### src/rtl/inst_cache_ctrl_if.sv
// Fetch-side and memory-side signals of the instruction cache.
// The slave modport is the cache; the master modport is the pipeline plus memory.
interface inst_cache_ctrl_if #(
    parameter int ADDR_WIDTH = 32
);
    logic [ADDR_WIDTH-1:0] cpu_addr;
    logic                  cpu_ren;
    logic                  flush;
    logic [31:0]           cpu_inst;
    logic                  cpu_stall;
    logic [ADDR_WIDTH-1:0] mem_addr;
    logic                  mem_ren;
    logic [31:0]           mem_data;
    logic                  mem_ack;
    logic [31:0]           hit_count;
    logic [31:0]           miss_count;

    modport slave (
        input  cpu_addr, cpu_ren, flush, mem_data, mem_ack,
        output cpu_inst, cpu_stall, mem_addr, mem_ren, hit_count, miss_count
    );

    modport master (
        output cpu_addr, cpu_ren, flush, mem_data, mem_ack,
        input  cpu_inst, cpu_stall, mem_addr, mem_ren, hit_count, miss_count
    );
endinterface

### src/rtl/inst_cache_ctrl.sv
// Direct-mapped, one-word-per-line instruction cache controller.
// Hits are served combinationally; a miss holds the pipeline while one memory read fills the line.
module inst_cache_ctrl #(
    parameter int INDEX_WIDTH = 4,
    parameter int ADDR_WIDTH  = 32
) (
    input  logic               clk,
    input  logic               rst,
    inst_cache_ctrl_if.slave   bus
);
    localparam int NUM_LINES = 1 << INDEX_WIDTH;
    localparam int TAG_WIDTH = ADDR_WIDTH - INDEX_WIDTH;

    typedef enum logic {
        IDLE = 1'b0,
        FILL = 1'b1
    } state_t;

    state_t                state_q, state_d;
    logic [NUM_LINES-1:0]  valid_q, valid_d;
    logic [ADDR_WIDTH-1:0] mem_addr_q, mem_addr_d;
    logic                  mem_ren_q, mem_ren_d;
    logic [31:0]           hit_count_q, hit_count_d;
    logic [31:0]           miss_count_q, miss_count_d;

    logic [TAG_WIDTH-1:0]  tag_mem  [NUM_LINES];
    logic [31:0]           data_mem [NUM_LINES];

    logic [INDEX_WIDTH-1:0] lookup_idx, fill_idx;
    logic [TAG_WIDTH-1:0]   lookup_tag, fill_tag;
    logic                   hit;
    logic                   fill_we;

    assign lookup_idx = bus.cpu_addr[INDEX_WIDTH-1:0];
    assign lookup_tag = bus.cpu_addr[ADDR_WIDTH-1:INDEX_WIDTH];
    assign fill_idx   = mem_addr_q[INDEX_WIDTH-1:0];
    assign fill_tag   = mem_addr_q[ADDR_WIDTH-1:INDEX_WIDTH];

    // An ack that coincides with a flush belongs to an aborted fill and is dropped.
    assign fill_we = (state_q == FILL) && bus.mem_ack && !bus.flush;

    // State register
    always_ff @(posedge clk) begin
        if (rst) begin
            state_q      <= IDLE;
            valid_q      <= '0;
            mem_addr_q   <= '0;
            mem_ren_q    <= 1'b0;
            hit_count_q  <= '0;
            miss_count_q <= '0;
        end else begin
            state_q      <= state_d;
            valid_q      <= valid_d;
            mem_addr_q   <= mem_addr_d;
            mem_ren_q    <= mem_ren_d;
            hit_count_q  <= hit_count_d;
            miss_count_q <= miss_count_d;
        end
    end

    always_ff @(posedge clk) begin
        if (fill_we && !rst) begin
            tag_mem[fill_idx]  <= fill_tag;
            data_mem[fill_idx] <= bus.mem_data;
        end
    end

    generate
        for (genvar gi = 0; gi < NUM_LINES; gi++) begin : g_valid
            always_comb begin
                valid_d[gi] = valid_q[gi];
                if (bus.flush) begin
                    valid_d[gi] = 1'b0;
                end else if (fill_we && (fill_idx == INDEX_WIDTH'(gi))) begin
                    valid_d[gi] = 1'b1;
                end
            end
        end
    endgenerate

    // Next-state logic
    always_comb begin
        state_d      = state_q;
        mem_addr_d   = mem_addr_q;
        mem_ren_d    = mem_ren_q;
        hit_count_d  = hit_count_q;
        miss_count_d = miss_count_q;
        if (bus.flush) begin
            state_d   = IDLE;
            mem_ren_d = 1'b0;
        end else begin
            case (state_q)
                IDLE: begin
                    if (bus.cpu_ren && !hit) begin
                        mem_addr_d   = bus.cpu_addr;
                        mem_ren_d    = 1'b1;
                        miss_count_d = miss_count_q + 32'd1;
                        state_d      = FILL;
                    end else if (hit) begin
                        hit_count_d = hit_count_q + 32'd1;
                    end
                end
                FILL: begin
                    if (bus.mem_ack) begin
                        mem_ren_d = 1'b0;
                        state_d   = IDLE;
                    end
                end
                default: state_d = IDLE;
            endcase
        end
    end

    // Outputs
    always_comb begin
        hit = !rst && bus.cpu_ren && (state_q == IDLE) && valid_q[lookup_idx]
              && (tag_mem[lookup_idx] == lookup_tag);
        bus.cpu_inst   = hit ? data_mem[lookup_idx] : 32'd0;
        bus.cpu_stall  = !rst && bus.cpu_ren && !hit;
        bus.mem_addr   = mem_addr_q;
        bus.mem_ren    = mem_ren_q;
        bus.hit_count  = hit_count_q;
        bus.miss_count = miss_count_q;
    end
endmodule
### src/flat_wrapper.sv
// flat-port wrapper written by rule: the top's interface ports become plain ports
module inst_cache_ctrl_flat 
#(
    parameter int INDEX_WIDTH = 4,
    parameter int ADDR_WIDTH  = 32
)
  (clk, rst, bus_cpu_addr, bus_cpu_ren, bus_flush, bus_mem_data, bus_mem_ack, bus_cpu_inst, bus_cpu_stall, bus_mem_addr, bus_mem_ren, bus_hit_count, bus_miss_count);
  inst_cache_ctrl_if #(.ADDR_WIDTH(ADDR_WIDTH)) bus_i ();
  input  logic clk;
  input  logic rst;
  input wire logic [$bits(bus_i.cpu_addr)-1:0] bus_cpu_addr;
  input wire logic [$bits(bus_i.cpu_ren)-1:0] bus_cpu_ren;
  input wire logic [$bits(bus_i.flush)-1:0] bus_flush;
  input wire logic [$bits(bus_i.mem_data)-1:0] bus_mem_data;
  input wire logic [$bits(bus_i.mem_ack)-1:0] bus_mem_ack;
  output wire logic [$bits(bus_i.cpu_inst)-1:0] bus_cpu_inst;
  output wire logic [$bits(bus_i.cpu_stall)-1:0] bus_cpu_stall;
  output wire logic [$bits(bus_i.mem_addr)-1:0] bus_mem_addr;
  output wire logic [$bits(bus_i.mem_ren)-1:0] bus_mem_ren;
  output wire logic [$bits(bus_i.hit_count)-1:0] bus_hit_count;
  output wire logic [$bits(bus_i.miss_count)-1:0] bus_miss_count;
  assign bus_i.cpu_addr = bus_cpu_addr;
  assign bus_i.cpu_ren = bus_cpu_ren;
  assign bus_i.flush = bus_flush;
  assign bus_i.mem_data = bus_mem_data;
  assign bus_i.mem_ack = bus_mem_ack;
  assign bus_cpu_inst = bus_i.cpu_inst;
  assign bus_cpu_stall = bus_i.cpu_stall;
  assign bus_mem_addr = bus_i.mem_addr;
  assign bus_mem_ren = bus_i.mem_ren;
  assign bus_hit_count = bus_i.hit_count;
  assign bus_miss_count = bus_i.miss_count;
  inst_cache_ctrl #(.INDEX_WIDTH(INDEX_WIDTH), .ADDR_WIDTH(ADDR_WIDTH)) u_core (.clk(clk), .rst(rst), .bus(bus_i));
endmodule
### config.mk
export PLATFORM = ihp-sg13g2
export DESIGN_NAME = inst_cache_ctrl_flat
export DESIGN_NICKNAME = d
export VERILOG_FILES = /design/src/rtl/inst_cache_ctrl_if.sv /design/src/rtl/inst_cache_ctrl.sv /design/src/flat_wrapper.sv
export SDC_FILE = /design/constraint.sdc
export NUM_CORES = 1
export LEC_CHECK = 0
export BUFFER_PORTS_ARGS = -buffer_cell sg13g2_buf_2
export CAP_MARGIN = 20
export CORE_ASPECT_RATIO = 2
export CORE_MARGIN = 22
export CORE_UTILIZATION = 66
export CTS_CLUSTER_DIAMETER = 50
export DETAILED_ROUTE_END_ITERATION = 8
export PLACE_DENSITY = 0.88
export SLEW_MARGIN = 20
export SYNTH_ARGS = -nofsm -noshare
export SYNTH_HDL_FRONTEND = slang
export SYNTH_SLANG_ARGS = --single-unit
### constraint.sdc
create_clock -name clk -period 3.8 [get_ports clk]
set_input_delay 0.57 -clock clk [delete_from_list [all_inputs] [get_ports clk]]
set_output_delay 0.57 -clock clk [all_outputs]
set_load 0.05 [all_outputs]
# After elaboration in Yosys (flattened, before gate mapping)
# Memories as Yosys holds them, arrays and structs flattened.
# Index checks and enable logic that the tools add are counted.
# word_totals
latchBits	0
wordCells	91
register_bits	114
memories	2
ram_bits	960
romBits	0
output_inout_bits	130
in_bits	69
# op_classes
eq_ne	18
reduce_logical	33
n_addsub	2
muxes	11
div_mod_pow	0
n_bitwise	3
n_mul	0
order_cmp	1
n_shift	0
# memory_table
memory	words	width	rd	rd_ports_with_merged_regs	wr	line_no	text
u_core.data_mem	16	32	1	0	1	inst_cache_ctrl.sv:27	logic [31:0] data_mem [NUM_LINES];
u_core.tag_mem	16	28	1	0	1	inst_cache_ctrl.sv:26	logic [TAG_WIDTH-1:0] tag_mem [NUM_LINES];
# op_table
op	n
$add 32x1->32 const B	2
$eq 4x4->1 const B	8
$mux 32	1
$eq 28x28->1	1
$logic_and 1x1->1	25
$eq 4x3->1 const B	4
$eq 4x2->1 const B	2
$mux 1	7
$lt 4x5->1 const B	1
$bmux 1 s4	1
$eq 4x1->1 const B	1
$logic_not 4->1	1
$pmux 1 s2	2
$reduce_and 4->1	1
$logic_not 1->1	3
$not 1->1	3
$reduce_and 3->1	1
$ne 2x1->1 const B	1
$ne 2x2->1 const B	1
$reduce_and 2->1	1
$reduce_or 2->1	1

# Longest topological paths before layout
# Gate-level depths: netlist of the first run.
# logic_depth
depth_word	9
depth_mapped	16
depth_no_buf	9

# Worst setup path before layout of the first run
# OpenSTA, ideal clock, no wires.
# synth_path
path_kind	input to output
start	in bus_cpu_addr[2]
end	out bus_cpu_inst[10]
required_time_ns	3.230
cell_stages	14
t_arrival_ns	2.399
n_path_buf	6
slack_ns	0.831
cell_sequence	buf_16 > buf_16 > buf_16 > mux4_1 > mux2_1 > xor2_1 > a221oi_1 > and4_1 > and4_1 > nand4_1 > buf_1 > buf_4 > buf_2 > nor2b_1
# synth_via
elab_chain_len	5
word_cells_on_any_way	8
cone_classes	1 x eq/ne; 3 x mux; 2 x reduce/logical; 2 x memory
# synth_rtl
element	line_no	text
start: declaration	flat_wrapper.sv:11	input wire logic [$bits(bus_i.cpu_addr)-1:0] bus_cpu_addr;
parallel branches: the longest is 4 deep, another holds $mem_v2 16x28	n/a	
$mux 32 *	inst_cache_ctrl.sv:118	bus.cpu_inst = hit ? data_mem[lookup_idx] : 32'd0;
end: declaration	flat_wrapper.sv:16	output wire logic [$bits(bus_i.cpu_inst)-1:0] bus_cpu_inst;
# Every way passes the cells marked *. The select of a mux whose other input is x is not followed.

# Final worst setup path of the first run
# layout_path
start	in bus_cpu_addr[2]
end	out bus_cpu_inst[0]
# Same word-level chain as after synthesis.

==> results of run 1 <==
==> metal layers <==
layer	global-route usage (%)	vias to the layer above	share of wire, %
Metal1	-	15940	-
Metal2	37.04	15630	56
Metal3	18.85	1110	39
Metal4	1.088	16	5.4
Metal5	0	-	0.041
==> area by class of cell <==
type | instances | area, um^2 | area share, %
Clock buffer | 191 | 8664 | 7.767
Timing Repair Buffer | 699 | 5842 | 5.238
Sequential cell | 1074 | 52610 | 47.17
Tie cell | 1074 | 7795 | 6.988
Inverter | 35 | 190.5 | 0.1708
Multi-Input combinational cell | 2009 | 36420 | 32.65
Clock inverter | 2 | 18.14 | 0.01627
==> state kept, by name, indices dropped and copies added (netlist names) <==
signal and cells:
u_core.bus.hit_count 32, u_core.bus.mem_addr 32, u_core.bus.mem_ren 1, u_core.bus.miss_count 32, u_core.data_mem 512, u_core.state_q 1, u_core.tag_mem 448, u_core.valid_q 16
==> power groups by stage <==
stage	clock [W]	sequential [W]	combinational [W]
floorplan	0	0.0157	0.000845
global placement	0	0.0157	0.00105
detailed placement	0	0.0158	0.00106
CTS	0.0108	0.0156	0.00108
global route	0.0112	0.0156	0.00119
finish	0.0109	0.0156	0.00111
==> worst max path at each step <==
stage                            end  slack [ns]  cells past startpoint
floorplan           bus_cpu_inst[10]        0.83                     14
global placement     bus_cpu_inst[0]        0.21                     13
detailed placement   bus_cpu_inst[2]        0.11                     17
CTS                  bus_cpu_inst[2]        0.06                     17
global route         bus_cpu_inst[2]        0.03                     17
finish               bus_cpu_inst[0]        0.13                     15
==> critical path, stage by stage <==
cell,delay [ns]
sg13g2_buf_2,0.14
sg13g2_buf_2,0.16
sg13g2_buf_2,0.18
sg13g2_buf_2,0.18
sg13g2_mux4_1,0.25
sg13g2_mux2_1,0.13
sg13g2_xnor2_1,0.10
sg13g2_mux2_1,0.20
sg13g2_and3_1,0.17
sg13g2_and4_1,0.15
sg13g2_nand4_1,0.10
sg13g2_buf_4,0.16
sg13g2_nor2b_1,0.28
sg13g2_buf_2,0.16
sg13g2_buf_2,0.14
==> repair_timing <==
item / CTS / global route
hold endpoints to repair: 0 / 0
endpoints found under the setup margin: 0 / 4
setup buffers: 0 / 0
resized for setup: 0 / 1
hold buffers: 0 / 0
==> cells by family (layout without fill, tap and decap cells) <==
kind of cell              after synthesis  in the layout  share of synthesized area (%)
buffers and inverters                 434            927                          4.473
xor gates and xnor gates               32             32                         0.4983
muxes                                1403           1403                          32.94
DFF                                  1074           1074                          56.45
and+or+nand+nor                       524            524                          5.108
AOI/OAI and AO/OA                      50             50                         0.5213
other                                   1           1074                       0.007787
==> cells in the final DEF, fill, tap and decap left out, types with 3 or more instances in the layout <==
cell                n
sg13g2_a21oi_1     24
sg13g2_a22oi_1     10
sg13g2_and2_1      14
sg13g2_and3_1       7
sg13g2_and4_1      14
sg13g2_buf_1      393
sg13g2_buf_16     191
sg13g2_buf_2      280
sg13g2_buf_4       18
sg13g2_buf_8        8
sg13g2_dfrbpq_1  1074
sg13g2_inv_1       35
sg13g2_mux2_1    1140
sg13g2_mux4_1     263
sg13g2_nand2_1     68
sg13g2_nand2b_1    15
sg13g2_nand3_1     29
sg13g2_nand3b_1     3
sg13g2_nand4_1     23
sg13g2_nor2_1     121
sg13g2_nor2b_1    150
sg13g2_nor3_1      32
sg13g2_nor4_1      21
sg13g2_nor4_2       7
sg13g2_o21ai_1     13
sg13g2_or2_1        6
sg13g2_or4_1        8
sg13g2_tiehi     1074
sg13g2_xnor2_1     23
sg13g2_xor2_1       9
==> through the flow <==
stage          cells  hold WS (ns)  instance area [um^2]  setup slack (ns)  total power [W]
3_5_place_dp    4891        0.2767                102900            0.1114          0.01682
2_1_floorplan   4591        0.2613                101000            0.8307          0.01659
6_report        5084        0.2867                111500            0.1304          0.02761
3_3_place_gp    4890        0.2730                102800            0.2068          0.01679
4_1_cts         5084        0.2524                111500           0.06102          0.02754
5_1_grt         5084        0.2447                111500           0.02970          0.02804
==> results.rst, run 1 <==
.. list-table::
   :header-rows: 1

   * - Metric
     - Value
   * - DRT Metal2 WL
     - ~110,000 um
   * - Hold Vio Cnt, Final
     - 0
   * - Largest driver fanout on the critical path
     - 8
   * - Final net count
     - 5,146
   * - Post-route minimum period
     - 3.670 ns
   * - Clock network fraction of total power
     - between 30% and 40%
   * - Hold Path Depth
     - 2
   * - Detailed placer's ending HPWL
     - roughly 140,000 um
   * - Via count of the routed design
     - ~33,000
   * - Sequential share of power
     - 56.6%
   * - Most frequent cell after synthesis
     - sg13g2_mux2_1
   * - Cell types with the largest area share after synthesis
     - sg13g2_dfrbpq_1 (56%), sg13g2_mux2_1 (22%), sg13g2_mux4_1 (11%)
   * - Total negative slack for setup checks
     - 0 ns
   * - Total clock buffers created by CTS
     - about 180
   * - Outcome
     - finished with violations
   * - Avg Vias per Cell
     - 6.431
   * - Standard cell core area
     - roughly 0.14 mm^2
   * - Required time reported for the critical path endpoint
     - between 3 and 4 ns
   * - Antenna Cells
     - 0
   * - Initial antenna violation count
     - 0
   * - Switching part of the total power
     - between 15 and 20%
   * - Syn-to-layout area delta
     - 19.67%
   * - DR pass1 iterations
     - 5
   * - Post-route antenna net violation count
     - 0
   * - Number of core rows
     - 140
   * - Clock Latency Late Sink
     - ~0.42 ns
   * - Worst-case clock buffer depth
     - 4
   * - Final count of pins violating max slew
     - 0
   * - Largest net degree at the start of global routing
     - 17
   * - Synth top area share
     - ~56%
   * - Metal3 wirelength from detailed routing
     - ~73,000 um
   * - Number of register bits inferred by synthesis
     - 1,074
   * - CTS root buffer
     - sg13g2_buf_16
   * - Destination of the worst hold path
     - u_core.valid_q[2]
   * - Overall fraction of global-route tracks in use
     - a little over an eighth
   * - DIE AREA
     - 0.1782 mm^2
   * - Max-fanout violation count
     - 1
   * - Mean post-synth cell area
     - 26.49 um^2
   * - Number of max-cap violations
     - 0
   * - Setup clock skew after layout
     - approximately 0.025 ns
   * - Warnings from Yosys
     - 1
   * - Worst Path Class, Setup
     - in2out
   * - Worst vdd ir
     - about 9.6 mV
   * - Final design utilization
     - between 70 and 80%
   * - Power density over cell area
     - approximately 250 mW/mm^2
   * - Wire length of the first global-routing pass
     - 278,600 um
   * - Share of final-layout standard cells stronger than drive strength 1
     - around a tenth
   * - Maximum clock frequency
     - approximately 270 MHz
   * - Startpoint of the lowest-slack hold path
     - u_core.valid_q[2]
   * - Tap cells
     - 0
   * - Clock transition at the registers of the reported paths
     - 0.02 ns
   * - Top cells by instance count after synthesis
     - sg13g2_mux2_1 (1,140), sg13g2_dfrbpq_1 (1,074), sg13g2_mux4_1 (263)
   * - CTS HTree Levels
     - 5
   * - Ys flop type
     - sg13g2_dfrbpq_1
   * - Post-Syn Instances
     - 3,518
   * - Switching power
     - 0.004198 W
   * - Critical Path AT
     - 3.10 ns
   * - Worst hold path class
     - reg2reg
   * - Drt wl/cell
     - 37.51 um
   * - Die Width
     - roughly 310 um
   * - Setup violators final
     - 0
   * - Number of DRC markers in iteration 0
     - around 2,300
   * - Fillers
     - approximately 4,700
   * - Start of the worst register-to-register path
     - u_core.state_q
   * - Leakage power figure
     - between 2000 and 3000 nW
   * - Unrepaired setup endpoints after global routing
     - no
   * - Overall routed net length
     - about 190,000 um
   * - Top-level I/O count
     - about 200
   * - Seq/Total Area, Yosys
     - 56.45%
   * - Number of port buffers
     - approximately 200
   * - CTS tree
     - done
   * - Top cell type by total area after synthesis
     - sg13g2_dfrbpq_1
   * - Post-route DRC
     - 0
   * - Remaining global-route overflow
     - 0
   * - Failing checks
     - max-fanout violations
   * - Capture point of the worst reg-to-reg path
     - u_core.tag_mem[7][14]
   * - CP Capture Type
     - output pin
   * - Initial core utilization
     - between 60% and 70%
   * - Number of clock sinks
     - 1,074
   * - Number of unique standard cell types used by synthesis
     - 36
   * - Worst reg-to-reg setup slack
     - roughly 1.2 ns
   * - Depth of the most critical reg-to-reg path
     - 7
   * - Internal portion of total power
     - roughly 0.023 W
   * - Relative slew slack
     - 75.56%
   * - Portion of total power attributed to combinational logic
     - ~4.0%
   * - Number of global-route vias before repair
     - roughly 33,000
   * - Post-Syn Area
     - around 0.093 mm^2
   * - Floorplan die height
     - between 500 and 600 um
   * - Metal4 wire len
     - 10,210 um
   * - Post-route clock period utilization
     - 96.57%
   * - Kind of start point of the critical path
     - primary input
   * - Routability congestion estimate from global placement
     - 0.5267
   * - Crit. Startpoint
     - bus_cpu_addr[2]
   * - Least-Margin Pin Slew
     - around 0.6 ns
No activity file was read; power rests on OpenSTA's default activity.
==> run 2, diff against run 1 <==
--- a/config.mk
+++ b/config.mk
@@ -9,10 +9,10 @@
 export CAP_MARGIN = 20
 export CORE_ASPECT_RATIO = 2
 export CORE_MARGIN = 22
-export CORE_UTILIZATION = 66
+export CORE_UTILIZATION = 60
 export CTS_CLUSTER_DIAMETER = 50
 export DETAILED_ROUTE_END_ITERATION = 8
-export PLACE_DENSITY = 0.88
+export PLACE_DENSITY = 0.81
 export SLEW_MARGIN = 20
 export SYNTH_ARGS = -nofsm -noshare
 export SYNTH_HDL_FRONTEND = slang
==> run 2 against run 1 <==
  * The run still ends with max-fanout violations unresolved
  * Sequential share of layout area hardly changed
  * Die area grew 8.9%
  * Non-clock buffer count shrank 12
  * Worst hold slack about the same
  * Design area hardly changed
  * Clock power barely moved
  * Worst setup slack gained 0.059 ns
  * Maximum frequency is 1.6% higher
  * Combinational power about the same
  * Sequential cell count unchanged
  * Highest routed layer unchanged
==> results.rst, run 2 (synthesis results as in run 1) <==
.. list-table::
   :header-rows: 1

   * - Metric
     - Value
   * - Number of port buffers
     - 198 (unchanged)
   * - Antenna Cells
     - 0 (unchanged)
   * - Total clock buffers created by CTS
     - 185 (+0.54%)
   * - Tap cells
     - 0 (unchanged)
   * - Setup bufs post-CTS
     - 0 (unchanged)
   * - Post-cts repair resize count
     - 0 (unchanged)
   * - Final design utilization
     - 72.12% (-7.3 points)
   * - Required time reported for the critical path endpoint
     - 3.23 ns (about the same)
   * - Largest incremental delay on the critical path
     - 0.43 ns (+0.15 ns)
   * - Final count of pins violating max slew
     - 0 (unchanged)
   * - Unrepaired setup endpoints after global routing
     - no
   * - Setup clock skew after layout
     - 0.01867 ns (-0.006248 ns)
   * - Setup violators final
     - 0 (unchanged)
   * - Commonest cells after routing, fill and taps aside
     - sg13g2_mux2_1 (1,140), sg13g2_dfrbpq_1 (1,074), sg13g2_tiehi (1,074), sg13g2_buf_1 (416), sg13g2_mux4_1 (263)
   * - Die Width
     - 322.7 um (+4.2%)
   * - Floorplan die height
     - 601.4 um (+4.5%)
   * - Number of core rows
     - 147 (+5.0%)
   * - Failing checks
     - max-fanout violations
   * - Avg Vias per Cell
     - 6.246 (-2.9%)
   * - Capture point of the worst reg-to-reg path
     - u_core.bus.miss_count[9]
   * - List of cells traversed by the critical path
     - buf_2 > buf_8 > buf_2 > mux4_1 > mux2_1 > mux2_1 > xnor2_1 > buf_1 > nor2b_1 > nand4_1 > nor3_2 > nor3_1 > buf_2
   * - Post-route clock period utilization
     - 95.01% (-1.6 points)
   * - Critical Path AT
     - 3.04 ns (-0.06 ns)
   * - Via count of the routed design
     - 31,740 (-2.9%)
   * - Top-level I/O count
     - 199 (unchanged)
   * - Wire length of the first global-routing pass
     - 273,900 um (-1.7%)
   * - Fillers
     - 6,054 (+30%)
   * - Routability congestion estimate from global placement
     - 0.5113 (-2.9%)
   * - Startpoint of the lowest-slack hold path
     - u_core.valid_q[9]
   * - CP Capture Type
     - output pin
   * - Worst reg-to-reg setup slack
     - 1.09 ns (-0.14 ns)
   * - Number of clock sinks
     - 1,074 (unchanged)
   * - DR pass1 iterations
     - 5 (unchanged)
   * - Drt wl/cell
     - 36.96 um (-1.5%)
   * - Layout Cells excl Fill
     - 5,081 (-0.059%)
   * - Most common library cell in the layout ignoring fill and taps
     - sg13g2_mux2_1
   * - Number of max-cap violations
     - 0 (unchanged)
   * - Least-Margin Pin Slew
     - 0.6047 ns (-0.008190 ns)
   * - Maximum clock frequency
     - 277.0 MHz (+1.6%)
   * - Destination of the worst hold path
     - u_core.valid_q[9]
   * - Hold Vio Cnt, Final
     - 0 (unchanged)
   * - Post-route minimum period
     - 3.610 ns (-0.05935 ns)
   * - Start of the worst register-to-register path
     - u_core.tag_mem[8][18]
   * - Register containing the most flip-flops in the final layout
     - u_core.data_mem
   * - Worst-case clock buffer depth
     - 4 (unchanged)
   * - Clock transition at the registers of the reported paths
     - 0.02 ns (about the same)
   * - Largest registers
     - u_core.data_mem: 512 flops, u_core.tag_mem: 448 flops
   * - Clock Latency Late Sink
     - 0.42 ns (about the same)
   * - Detailed placer's ending HPWL
     - 140,600 um (+0.18%)
   * - Outcome
     - finished with violations
   * - Final net count
     - 5,135 (-0.21%)
   * - DP Cell Count
     - 4,879 (-0.25%)
   * - Initial core utilization
     - 60.25% (-6.1 points)
   * - Max-fanout violation count
     - 1 (unchanged)
   * - Leakage power figure
     - 3549 nW (+31%)
   * - CTS root buffer
     - sg13g2_buf_16
   * - Number of hold buffers added after CTS
     - 0 (unchanged)
   * - Kind of cell adding the most delay to the critical path
     - simple AND/OR/NAND/NOR gates
   * - Overall fraction of global-route tracks in use
     - 12.52% (-1.2 points)
   * - Worst hold path class
     - reg2reg
   * - Critical Path Most Common Cell
     - sg13g2_buf_2
   * - Depth of the most critical reg-to-reg path
     - 12 (+5)
   * - Relative slew slack
     - 75.88% (+0.33 points)
   * - Worst Path Class, Setup
     - in2out
   * - Number of global-route vias before repair
     - 32,820 (-1.6%)
   * - Power density over cell area
     - 248.4 mW/mm^2 (+0.37%)
   * - Largest register FFs
     - 512 (unchanged)
   * - CTS HTree Levels
     - 5 (unchanged)
   * - Standard cell core area
     - 0.1547 mm^2 (+10%)
   * - Share of final-layout standard cells stronger than drive strength 1
     - 9.408% (-0.64 points)
   * - Remaining global-route overflow
     - 0 (unchanged)
   * - Post-route antenna net violation count
     - 0 (unchanged)
   * - Buf/Inv on CP
     - 5 (-2)
   * - Hold Path Depth
     - 2 (unchanged)
   * - Syn-to-layout area delta
     - 19.69% (about the same)
   * - Post-route DRC
     - 0 (unchanged)
   * - Area of all placed cells without fillers
     - 0.1116 mm^2 (about the same)
   * - Largest driver fanout on the critical path
     - 8 (unchanged)
   * - Placed cell area
     - 0.1027 mm^2 (-0.13%)
   * - CTS tree
     - done
   * - Kind of start point of the critical path
     - primary input
   * - Number of DRC markers in iteration 0
     - 1,808 (-20%)
   * - Initial antenna violation count
     - 2 (+2)
   * - DIE AREA
     - 0.1941 mm^2 (+8.9%)
   * - Total negative slack for setup checks
     - 0 ns (unchanged)
   * - Worst vdd ir
     - 4.347 mV (-55%)
   * - Overall routed net length
     - 187,800 um (-1.5%)
   * - Master of the slowest instance on the critical path
     - sg13g2_nor3_2
   * - Largest net degree at the start of global routing
     - 17 (unchanged)
-- run 2: layer usage --
layer	part of all wire, %	track usage, %	wire, um
Metal3	40	17.76	74550
Metal4	3.3	0.2905	6162
Metal2	57	33.59	107100
Metal5	0.00053	0	1
-- run 2: layout make-up --
type,instances,area [um^2],share of cell area [%]
flip-flops and latches,1074,52610,47.16
inverters,35,190.5,0.1708
clock inverters,8,45.36,0.04066
tie cells,1074,7795,6.987
repair buffers,687,5703,5.112
clock buffers,194,8800,7.888
multi-input cells,2009,36420,32.64
-- run 2: worst max path at each step --
stage | from | endpoint | slack (ns) | cells past startpoint
floorplan | bus_cpu_addr[2] | bus_cpu_inst[10] | 0.83 | 14
global placement | bus_cpu_addr[0] | u_core.bus.miss_count[3] | 0.20 | 16
detailed placement | bus_cpu_addr[2] | u_core.bus.miss_count[8] | 0.20 | 16
CTS | bus_cpu_addr[2] | bus_cpu_inst[25] | 0.22 | 12
global route | bus_cpu_addr[0] | bus_cpu_stall | 0.08 | 13
finish | bus_cpu_addr[2] | bus_cpu_stall | 0.19 | 13
-- run 2: worst register-to-register path, delay by kind of cell, from the launching register on --
kind	cells	stage delay [ns]
AND/OR/NAND/NOR	4	0.94
flip-flops	1	0.20
XOR/XNOR	1	0.27
buffers and inverters	3	0.61
multiplexers	4	0.59
-- run 2: metrics by stage --
step | hold WS [ns] | setup WS, ns | power (W)
after floorplan | 0.2613 | 0.8307 | 0.01659
after global placement | 0.2714 | 0.2041 | 0.01680
after detailed placement | 0.2750 | 0.2008 | 0.01682
after CTS | 0.2581 | 0.2188 | 0.02768
after global routing | 0.2454 | 0.07520 | 0.02820
final | 0.2865 | 0.1898 | 0.02772
-- run 2: report_power, final --
group          internal [W]  switching, W
clock network       0.00743       0.00355
registers            0.0156     0.0000777
logic              0.000539      0.000559
